===== src/rtl/alu_arbiter.sv =====
// Two-requester arbiter that shares one external ALU. A round-robin grant is
// issued from IDLE. The winning operation then goes through LOAD, EXEC and
// CAPTURE, and ends with a one-cycle done pulse on the owner's port.
// An op code of 000 is rejected with an err pulse and never reaches the ALU.
module alu_arbiter #(
   parameter int unsigned EXEC_CYCLES = 1
) (
   input  logic       clk,
   input  logic       reset_n,
   input  logic       req0_valid,
   input  logic       req1_valid,
   input  logic [2:0] req0_op,
   input  logic [2:0] req1_op,
   input  logic [7:0] req0_a,
   input  logic [7:0] req0_b,
   input  logic [7:0] req1_a,
   input  logic [7:0] req1_b,
   output logic       req0_grant,
   output logic       req1_grant,
   output logic       req0_done,
   output logic       req1_done,
   output logic       req0_err,
   output logic       req1_err,
   output logic [7:0] resp_result,
   output logic       resp_zero,
   output logic       resp_slt,
   output logic [2:0] alu_ctrl,
   output logic [7:0] alu_a,
   output logic [7:0] alu_b,
   input  logic [7:0] alu_result,
   input  logic       alu_zero,
   input  logic       alu_slt
);

   typedef enum logic [2:0] {StIdle, StLoad, StExec, StCapture, StDone} state_e;

   // Remaining EXEC cycles after the first one.
   localparam logic [2:0] ExecLast = 3'(EXEC_CYCLES - 1);

   state_e     state_q;
   logic       rr_q;      // requester that wins when both are valid
   logic       owner_q;   // requester of the op in flight
   logic [2:0] op_q;
   logic [2:0] cnt_q;
   logic [1:0] done_q;
   logic [1:0] err_q;
   logic [2:0] alu_ctrl_q;
   logic [7:0] alu_a_q;
   logic [7:0] alu_b_q;
   logic [7:0] resp_result_q;
   logic       resp_zero_q;
   logic       resp_slt_q;

   logic       any_valid;
   logic       pick1;
   logic       gnt;
   logic [2:0] sel_op;
   logic [7:0] sel_a;
   logic [7:0] sel_b;

   // Arbitration. The grant is visible in the same IDLE cycle in which op
   // and operands are sampled. It is gated by reset_n so that no grant can
   // leak out while the block is held in reset.
   always_comb begin
      any_valid  = req0_valid | req1_valid;
      pick1      = (req0_valid & req1_valid) ? rr_q : req1_valid;
      sel_op     = pick1 ? req1_op : req0_op;
      sel_a      = pick1 ? req1_a : req0_a;
      sel_b      = pick1 ? req1_b : req0_b;
      gnt        = reset_n & (state_q == StIdle) & any_valid;
      req0_grant = gnt & ~pick1;
      req1_grant = gnt & pick1;
   end

   // Operation sequencer. Every output except the grant is a register.
   always_ff @(posedge clk or negedge reset_n) begin
      if (!reset_n) begin
         state_q       <= StIdle;
         rr_q          <= 1'b0;
         owner_q       <= 1'b0;
         op_q          <= 3'b000;
         cnt_q         <= 3'd0;
         done_q        <= 2'b00;
         err_q         <= 2'b00;
         alu_ctrl_q    <= 3'b000;
         alu_a_q       <= 8'h00;
         alu_b_q       <= 8'h00;
         resp_result_q <= 8'h00;
         resp_zero_q   <= 1'b0;
         resp_slt_q    <= 1'b0;
      end else begin
         done_q <= 2'b00;
         err_q  <= 2'b00;
         unique case (state_q)
            StIdle: begin
               if (any_valid) begin
                  owner_q <= pick1;
                  rr_q    <= ~pick1;
                  op_q    <= sel_op;
                  if (sel_op == 3'b000) begin
                     // Reuse DONE as the one-cycle err slot. The ALU bus is left untouched.
                     err_q   <= {pick1, ~pick1};
                     state_q <= StDone;
                  end else begin
                     alu_a_q <= sel_a;
                     alu_b_q <= sel_b;
                     state_q <= StLoad;
                  end
               end
            end
            StLoad: begin
               alu_ctrl_q <= op_q;
               cnt_q      <= ExecLast;
               state_q    <= StExec;
            end
            StExec: begin
               if (cnt_q == 3'd0) begin
                  alu_ctrl_q <= 3'b000;
                  state_q    <= StCapture;
               end else begin
                  cnt_q <= cnt_q - 3'd1;
               end
            end
            StCapture: begin
               resp_result_q <= alu_result;
               resp_zero_q   <= alu_zero;
               resp_slt_q    <= alu_slt;
               done_q        <= {owner_q, ~owner_q};
               state_q       <= StDone;
            end
            StDone: begin
               state_q <= StIdle;
            end
            default: begin
               state_q <= StIdle;
            end
         endcase
      end
   end

   assign req0_done   = done_q[0];
   assign req1_done   = done_q[1];
   assign req0_err    = err_q[0];
   assign req1_err    = err_q[1];
   assign alu_ctrl    = alu_ctrl_q;
   assign alu_a       = alu_a_q;
   assign alu_b       = alu_b_q;
   assign resp_result = resp_result_q;
   assign resp_zero   = resp_zero_q;
   assign resp_slt    = resp_slt_q;

endmodule


===== config.mk =====
export PLATFORM = ihp-sg13g2
export DESIGN_NAME = alu_arbiter
export DESIGN_NICKNAME = d
export VERILOG_FILES = /design/src/rtl/alu_arbiter.sv
export SDC_FILE = /design/constraint.sdc
export NUM_CORES = 1
export LEC_CHECK = 0
export BUFFER_PORTS_ARGS = -buffer_cell sg13g2_buf_1
export CAP_MARGIN = 5
export CORE_MARGIN = 25
export CORE_UTILIZATION = 53
export CTS_CLUSTER_DIAMETER = 50
export DETAILED_ROUTE_END_ITERATION = 8
export PLACE_DENSITY = 0.93
export SKIP_CTS_REPAIR_TIMING = 1
export SYNTH_ARGS = -nofsm -noshare
export SYNTH_HDL_FRONTEND = slang
export SYNTH_SLANG_ARGS = --single-unit

===== constraint.sdc =====
create_clock -name clk -period 2.96 [get_ports clk]
set_input_delay 0.74 -clock clk [delete_from_list [all_inputs] [get_ports clk]]
set_output_delay 0.74 -clock clk [all_outputs]
set_load 0.02 [all_outputs]

==> impl_metrics.ini, run 1 <==
[route]
via_count = 1508
route.detailed.drc = 0
post_drt_wl_per_cell_um = 28.3
drt_wl_total_mm = 7.74
drt_iter0_markers = 67
vias_per_cell = 5.50
drt.antenna.violating_nets = 0
firstDrtPassIters = 4

[synthesis]
synth.yosys.seq_area_share_pct = 57.6
yosys.area_share.xor_xnor_pct = 0
synth-main-ff-cell = sg13g2_dfrbpq_1
synth.ff_latch_count = 44
synthesis.nets = 220
synth.mux.area_fraction_pct = 24.7
synthCells = 168
synth.top_cell.area_share_pct = 57.6
post_synthesis_simple_gate_area_fraction_pct = 10.3
yosys_warnings = 1
synthesis.area_per_instance_um2 = 22.3
most_used_standard_cell_by_instance_count_after_synthesis = sg13g2_mux2_1
synth_top_area_cell = sg13g2_dfrbpq_1
yosysUniqueCellTypes = 23
synth_comb_area_leader = multiplexers
synth_compound_area_share_pct = 4.41
post_synth_most_frequent_cells = 51 x sg13g2_mux2_1, 44 x sg13g2_dfrbpq_1, 9 x sg13g2_nand2_1
ys_top_cells_by_area = sg13g2_dfrbpq_1 58%, sg13g2_mux2_1 25%, sg13g2_nand2_1 1.7%
netlist_area_um2 = 3740

[sta]
timing.clock.skew_ns = 0.00302
timing.final.hold_violations = 0
layout_worst_path_cycle_share_pct = 72.4
maxSlewViolCount = 0
worst_slew_pin_tran_ns = 0.345
min_period_ns = 2.14
highest_clock_rate_mhz = 467
slew_headroom_pct = 86.2
setup_viol = 0
setup_total_negative_slack_ns = 0
number_of_max_fanout_violations_in_the_final_report = 0
rsz0062_at_grt = false

[worst_setup_path]
critical_path.endpoint_type = output pin
worstRegToRegCells = 6
worstReg2RegStart = state_q[2]
setup_crit_path_kind = in2out
critical_path.max_fanout = 6
timing.critical_path.from_type = input pin
r2r-end = alu_b[4]
critical_path_arrival_ns = 1.40
ff2ff_setup_slack_ns = 1.30
cp.required_ns = 2.22

[place]
dp_hpwl_mm = 6.60
final_weighted_congestion_in_routability_driven_placement = 0.599
io_buffer_count = 86

[grt]
grt_pass1_vias = 1618
grt_antenna_before_repair = 0
grt_max_degree = 9
gr-usage-all-layers_pct = 5.99
grt-ovfl-total = 0
grt_pass1_wl_mm = 11.3

[status]
status = complete, no violations

[die]
die_h_um = 134
row_count = 21
die_area_um2 = 18000
well_tap_count = 0
initial_utilization_pct = 56.5
core_area_um2 = 6630
die_w_um = 134
boundaryPins = 87

[clock_tree]
cts_tree = built
clk-insertion-delay-late_ns = 0.23
root_buffer = sg13g2_buf_4
worst_setup_hold_path_clk_slew_ns = 0.04
clkSinkCount = 44
ctsHtreeMaxLevel = 3
numCtsBuffers = 9
cts-root-to-sink-buffers = 2

[hold_path]
worstHoldStart = owner_q
hold_end = done_q[0]
min_delay_path_depth = 1
min_path_type = reg2reg

[power]
p_leak_nw = 158
irDropWorstVdd_mv = 3.78
pwr_density_cell_nw_per_um2 = 485

[layout]
drive_above_1_share_pct = 4.01
layout_filler_cell_count = 307
layout.nets = 324
antenna_cells = 0
areaGrowthSynthToFinish_pct = 21.4
final_util_pct = 68.5

[job]
timing.max_cap.violations = 0
[worst max-delay path: stages]
cell and delay (ns):
sg13g2_buf_1 0.11, sg13g2_nor2_1 0.10, sg13g2_nor2b_2 0.14, sg13g2_nand2_1 0.12, sg13g2_nor2_1 0.07, sg13g2_buf_1 0.14
[power breakdown]
group | internal [W] | switching, W
Clock | 0.000115 | 0.000124
Combinational | 0.000350 | 0.000372
Sequential | 0.00116 | 0.0000883
Total | 0.00162 | 0.000584
[worst max path at each step]
stage / from / to / slack, ns
after floorplan: req0_valid / req0_grant / 0.89
after global placement: req1_valid / req1_grant / 0.84
after detailed placement: req1_valid / req1_grant / 0.82
after CTS: req1_valid / req1_grant / 0.82
after global routing: req1_valid / req0_grant / 0.73
final: req1_valid / req1_grant / 0.82
[stage by stage]
step                power [W]  cell area (um2)  setup WS (ns)  hold slack, ns  instances
finish                0.00221             4540          0.818           0.254        274
global route          0.00232             4540          0.733           0.271        274
CTS                   0.00223             4540          0.817           0.260        274
detailed placement    0.00199             4390          0.817           0.247        261
global placement      0.00196             4390          0.837           0.236        261
floorplan             0.00177             3740          0.888           0.232        168
[state kept, by name, summed over array words and instances, names as in the netlist]
signal,cells
alu_a,8
alu_b,8
alu_ctrl,3
cnt_q,3
done_q,2
err_q,2
op_q,3
owner_q,1
resp_result,8
resp_slt,1
resp_zero,1
rr_q,1
state_q,3
[final cells by class]
cell class,instances,area [um2],share of cell area (%)
clock buffer,9,131,2.88
clock inverter,4,21.8,0.479
inverter,6,32.7,0.719
multi-input combinational,111,1480,32.5
sequential,44,2160,47.4
timing repair buffer,100,726,16.0
[logic make-up after synthesis]
family / Yosys count
buffers and inverters: 13
flip-flops: 44
multiplexers: 51
AND/OR/NAND/NOR: 43
AO/OA/AOI/OAI: 17
[routing by layer]
layer / GRT usage [%] / up-vias / wire [um]
Metal3: 10.7 / 26 / 4010
Metal1: - / 835 / -
Metal2: 13.5 / 647 / 3640
Metal5: 0 / - / 0
Metal4: 0 / 0 / 92
[cells in the final DEF (no fill, tap or decap), types with 2 or more instances in the layout]
master	count
sg13g2_or2_1	2
sg13g2_mux2_1	51
sg13g2_dfrbpq_1	44
sg13g2_nor2b_1	3
sg13g2_nor2_1	8
sg13g2_nor3_1	3
sg13g2_o21ai_1	7
sg13g2_a21o_1	3
sg13g2_nand3b_1	2
sg13g2_buf_4	9
sg13g2_a21oi_1	7
sg13g2_inv_1	10
sg13g2_buf_1	100
sg13g2_nor4_1	2
sg13g2_nand2_1	9
sg13g2_nand3_1	5
sg13g2_nand2b_1	5
No activity file was read; power rests on OpenSTA's default activity.
==> run 2, diff against run 1 <==
--- a/config.mk
+++ b/config.mk
@@ -8,10 +8,10 @@
 export BUFFER_PORTS_ARGS = -buffer_cell sg13g2_buf_1
 export CAP_MARGIN = 5
 export CORE_MARGIN = 25
-export CORE_UTILIZATION = 53
+export CORE_UTILIZATION = 50
 export CTS_CLUSTER_DIAMETER = 50
 export DETAILED_ROUTE_END_ITERATION = 8
-export PLACE_DENSITY = 0.93
+export PLACE_DENSITY = 0.89
 export SKIP_CTS_REPAIR_TIMING = 1
 export SYNTH_ARGS = -nofsm -noshare
 export SYNTH_HDL_FRONTEND = slang
==> constraint.sdc (replaced) <==
create_clock -name clk -period 2 [get_ports clk]
set_input_delay 0.5 -clock clk [delete_from_list [all_inputs] [get_ports clk]]
set_output_delay 0.5 -clock clk [all_outputs]
set_load 0.02 [all_outputs]
==> impl_metrics.ini, run 2 (synthesis results as in run 1) <==
[status]
status = complete, no violations

[layout]
layout.nets = 324
top_library_cells_by_usage_in_the_layout_fill_and_taps_aside = 98 x sg13g2_buf_1, 51 x sg13g2_mux2_1, 44 x sg13g2_dfrbpq_1, 10 x sg13g2_inv_1
post-route-cell-area_um2 = 4550
most_frequent_standard_cell_in_the_layout_excluding_fill_and_tap_cells = sg13g2_buf_1
drive_above_1_share_pct = 4.74
final_util_pct = 63.6
antenna_cells = 0
areaGrowthSynthToFinish_pct = 21.5

[clock_tree]
cts-root-to-sink-buffers = 2
cts_tree = built
numCtsBuffers = 9
clkSinkCount = 44
ctsHtreeMaxLevel = 3
worst_setup_hold_path_clk_slew_ns = 0.05
root_buffer = sg13g2_buf_4
clk-insertion-delay-late_ns = 0.23

[place]
final_weighted_congestion_in_routability_driven_placement = 0.502
dp_hpwl_mm = 6.87
io_buffer_count = 86
placedInstanceArea_um2 = 4390

[die]
die_area_um2 = 18600
die_h_um = 137
well_tap_count = 0
row_count = 22
boundaryPins = 87
die_w_um = 137
core_area_um2 = 7150
initial_utilization_pct = 52.4

[sta]
highest_clock_rate_mhz = 591
worst_slew_pin_tran_ns = 0.335
number_of_max_fanout_violations_in_the_final_report = 0
timing.clock.skew_ns = 0.00477
timing.final.hold_violations = 0
rsz0062_at_grt = false
maxSlewViolCount = 0
setup_total_negative_slack_ns = 0
setup_viol = 0
min_period_ns = 1.69
slew_headroom_pct = 86.7
layout_worst_path_cycle_share_pct = 84.6

[power]
irDropWorstVdd_mv = 3.98
p_leak_nw = 187
pwr_density_cell_nw_per_um2 = 721

[route]
via_count = 1540
route.detailed.drc = 0
drt.antenna.violating_nets = 0
post_drt_wl_per_cell_um = 29.7
drt_wl_total_mm = 8.13
firstDrtPassIters = 4
vias_per_cell = 5.62
drt_iter0_markers = 122

[worst_setup_path]
timing.critical_path.from_type = register
critical_path_arrival_ns = 1.19
setup.worst_path.start = state_q[2]
critical_path.max_fanout = 8
cp.required_ns = 1.50
setup_crit_path_kind = reg2out
worstReg2RegStart = state_q[2]
ff2ff_setup_slack_ns = 0.51
critical_path.endpoint_type = output pin
r2r-end = alu_a[6]
worstSetupEndpoint = req1_grant
worstRegToRegCells = 5

[grt]
grt-ovfl-total = 0
gr-usage-all-layers_pct = 6.30
grt_max_degree = 9
grt_pass1_wl_mm = 12.3
grt_antenna_before_repair = 0
grt_pass1_vias = 1660

[hold_path]
min_path_type = reg2reg

[job]
timing.max_cap.violations = 0
## run 2: cell type report
type                    instances  area, um2
clock buffers                   9        131
clock inverters                 4       21.8
fillers                       362       2600
inverters                       6       32.7
multi-input cells             111       1480
flip-flops and latches         44       2160
repair buffers                100        729
## run 2: power breakdown
part | total (W) | internal [W] | switching (W)
sequential | 0.00184 | 0.00171 | 0.000129
combinational | 0.00108 | 0.000520 | 0.000558
clock | 0.000363 | 0.000171 | 0.000191
total | 0.00328 | 0.00240 | 0.000878
## run 2: critical path: stages, from the launching register on
cell,delay (ns)
sg13g2_dfrbpq_1,0.25
sg13g2_nor3_2,0.17
sg13g2_nor2b_2,0.22
sg13g2_nand2_1,0.11
sg13g2_nor2_1,0.08
sg13g2_buf_1,0.14
## run 2: worst min path at each step
stage,endpoint,slack (ns),start,depth (start not counted)
after detailed placement,done_q[0],0.24,owner_q,1
after floorplan,done_q[0],0.23,owner_q,1
after global routing,done_q[0],0.26,owner_q,1
after global placement,done_q[0],0.23,owner_q,1
final,done_q[0],0.25,owner_q,1
after CTS,done_q[0],0.25,owner_q,1
## run 2: through the flow
stage,instances,power (W),setup WS (ns),hold slack [ns]
5_1_grt,274,0.00345,0.176,0.258
4_1_cts,274,0.00331,0.298,0.246
3_3_place_gp,261,0.00291,0.353,0.234
6_report,274,0.00328,0.308,0.250
3_5_place_dp,261,0.00295,0.277,0.240
2_1_floorplan,168,0.00262,0.408,0.232
## run 2: layer usage
layer | wire length, um | GRT usage [%] | vias up
Metal1 | - | - | 835
Metal2 | 5120 | 18.7 | 685
Metal3 | 2920 | 7.82 | 20
Metal4 | 93 | 0 | 0
Metal5 | 0 | 0 | -
==> run 3, diff against run 2 <==
--- a/config.mk
+++ b/config.mk
@@ -7,11 +7,12 @@
 export LEC_CHECK = 0
 export BUFFER_PORTS_ARGS = -buffer_cell sg13g2_buf_1
 export CAP_MARGIN = 5
+export CORE_ASPECT_RATIO = 2
 export CORE_MARGIN = 25
-export CORE_UTILIZATION = 50
+export CORE_UTILIZATION = 45
 export CTS_CLUSTER_DIAMETER = 50
 export DETAILED_ROUTE_END_ITERATION = 8
-export PLACE_DENSITY = 0.89
+export PLACE_DENSITY = 0.85
 export SKIP_CTS_REPAIR_TIMING = 1
 export SYNTH_ARGS = -nofsm -noshare
 export SYNTH_HDL_FRONTEND = slang
==> constraint.sdc (replaced) <==
create_clock -name clk -period 1.5 [get_ports clk]
set_input_delay 0.375 -clock clk [delete_from_list [all_inputs] [get_ports clk]]
set_output_delay 0.375 -clock clk [all_outputs]
set_load 0.02 [all_outputs]
==> impl_metrics.ini, run 3 (synthesis results as in run 1) <==
[status]
status = complete, no violations

[place]
io_buffer_count = 86
placedInstanceArea_um2 = 4490
dpl.cell_count = 269
final_weighted_congestion_in_routability_driven_placement = 0.544
dp_hpwl_mm = 7.01

[layout]
layoutNonFillerInstCount = 283
layout_filler_cell_count = 428
drive_above_1_share_pct = 6.36
post-route-cell-area_um2 = 4650
areaGrowthSynthToFinish_pct = 24.2
most_frequent_standard_cell_in_the_layout_excluding_fill_and_tap_cells = sg13g2_buf_1
top_library_cells_by_usage_in_the_layout_fill_and_taps_aside = 102 x sg13g2_buf_1, 51 x sg13g2_mux2_1, 44 x sg13g2_dfrbpq_1, 10 x sg13g2_inv_1
antenna_cells = 0
layout.nets = 333

[clock_tree]
ctsHtreeMaxLevel = 3
cts-root-to-sink-buffers = 2
clkSinkCount = 44
root_buffer = sg13g2_buf_4
clk-insertion-delay-late_ns = 0.23
worst_setup_hold_path_clk_slew_ns = 0.04
numCtsBuffers = 9
cts_tree = built

[die]
row_count = 33
boundaryPins = 87
die_area_um2 = 20500
initial_utilization_pct = 47.0
well_tap_count = 0
core_area_um2 = 7960
die_w_um = 114
die_h_um = 179

[grt]
gr-usage-metal2_pct = 16.0
gr-usage-all-layers_pct = 5.70
gr-max-usage-layer = Metal2
grt_antenna_before_repair = 0
grt-ovfl-total = 0
globalRoutemetal3Util_pct = 7.71
grtUsagemetal4_pct = 0
grt_max_degree = 9
grt_pass1_vias = 1697
grt_pass1_wl_mm = 12.0

[worst_setup_path]
timing.critical_path.from_type = register
critical_path.max_fanout = 6
setup.worst_path.start = state_q[0]
setup_crit_path_kind = reg2out
critical_path_arrival_ns = 1.03
ff2ff_setup_slack_ns = 0.25
cp.required_ns = 1.12
critical_path.endpoint_type = output pin
worstReg2RegStart = state_q[0]

[sta]
worst_slew_pin_tran_ns = 0.326
highest_clock_rate_mhz = 712
layout_worst_path_cycle_share_pct = 93.6
maxSlewViolCount = 0
slew_headroom_pct = 87.0
setup_total_negative_slack_ns = 0
setup_viol = 0
number_of_max_fanout_violations_in_the_final_report = 0
rsz0062_at_grt = false
timing.clock.skew_ns = 0.00474
timing.final.hold_violations = 0
min_period_ns = 1.40

[route]
drt_wl_total_mm = 8.18
firstDrtPassIters = 4
via_count = 1584
post_drt_wl_per_cell_um = 28.9
route.detailed.drc = 0
vias_per_cell = 5.60
drt.antenna.violating_nets = 0
drt_iter0_markers = 95

[hold_path]
worstHoldStart = owner_q
min_path_type = reg2reg

[job]
timing.max_cap.violations = 0

[power]
irDropWorstVdd_mv = 6.69
pwr_density_cell_nw_per_um2 = 956
p_leak_nw = 232
==> run 3: cell count changes in the layout (fill, tap and decap cells not counted), sizes merged <==
cell  before  now
buf      109  118
==> run 3: where the power goes <==
part           switching (W)  internal [W]
clock network       0.000255      0.000228
logic               0.000768      0.000744
registers           0.000169       0.00228
==> run 3: final cells by class <==
| class | count | area [um2] | area share, % |
|---|---|---|---|
| Clock buffer | 9 | 131 | 2.81 |
| Timing Repair Buffer | 109 | 833 | 17.9 |
| Multi-Input combinational cell | 111 | 1480 | 31.8 |
| Sequential cell | 44 | 2160 | 46.4 |
| Inverter | 6 | 32.7 | 0.702 |
| Clock inverter | 4 | 21.8 | 0.468 |
==> run 3: path summary, 6_finish.rpt <==
path	end	cells after the start
max	req0_grant	5
min	done_q[0]	1
max reg2reg	alu_b[6]	5
min reg2reg	done_q[0]	1
max in group asynchronous	resp_slt	3
min in group asynchronous	alu_a[7]	2
==> run 3: metrics by stage <==
stage	utilization, %	worst slack (ns)	power [W]	hold WS, ns
final	58.4	0.0953	0.00444	0.250
after global routing	58.4	0.00131	0.00468	0.264
after CTS	58.3	0.0471	0.00448	0.252
after detailed placement	56.4	0.0639	0.00399	0.239
after global placement	56.4	0.115	0.00395	0.236
after floorplan	-	0.158	0.00350	0.232
==> run 3: worst max-delay path, cell delays in order (launching register included) <==
cell             delay (ns)
sg13g2_dfrbpq_1        0.24
sg13g2_nor3_2          0.14
sg13g2_nor2b_2         0.15
sg13g2_nand2_1         0.08
sg13g2_nor2b_1         0.07
sg13g2_buf_1           0.14
==> run 3: layer usage <==
layer,part of all wire [%],routed length (um),vias to the layer above
Metal5,0,0,-
Metal4,2.1,173,0
Metal3,37,3060,28
Metal2,60,4940,703
Metal1,-,-,853
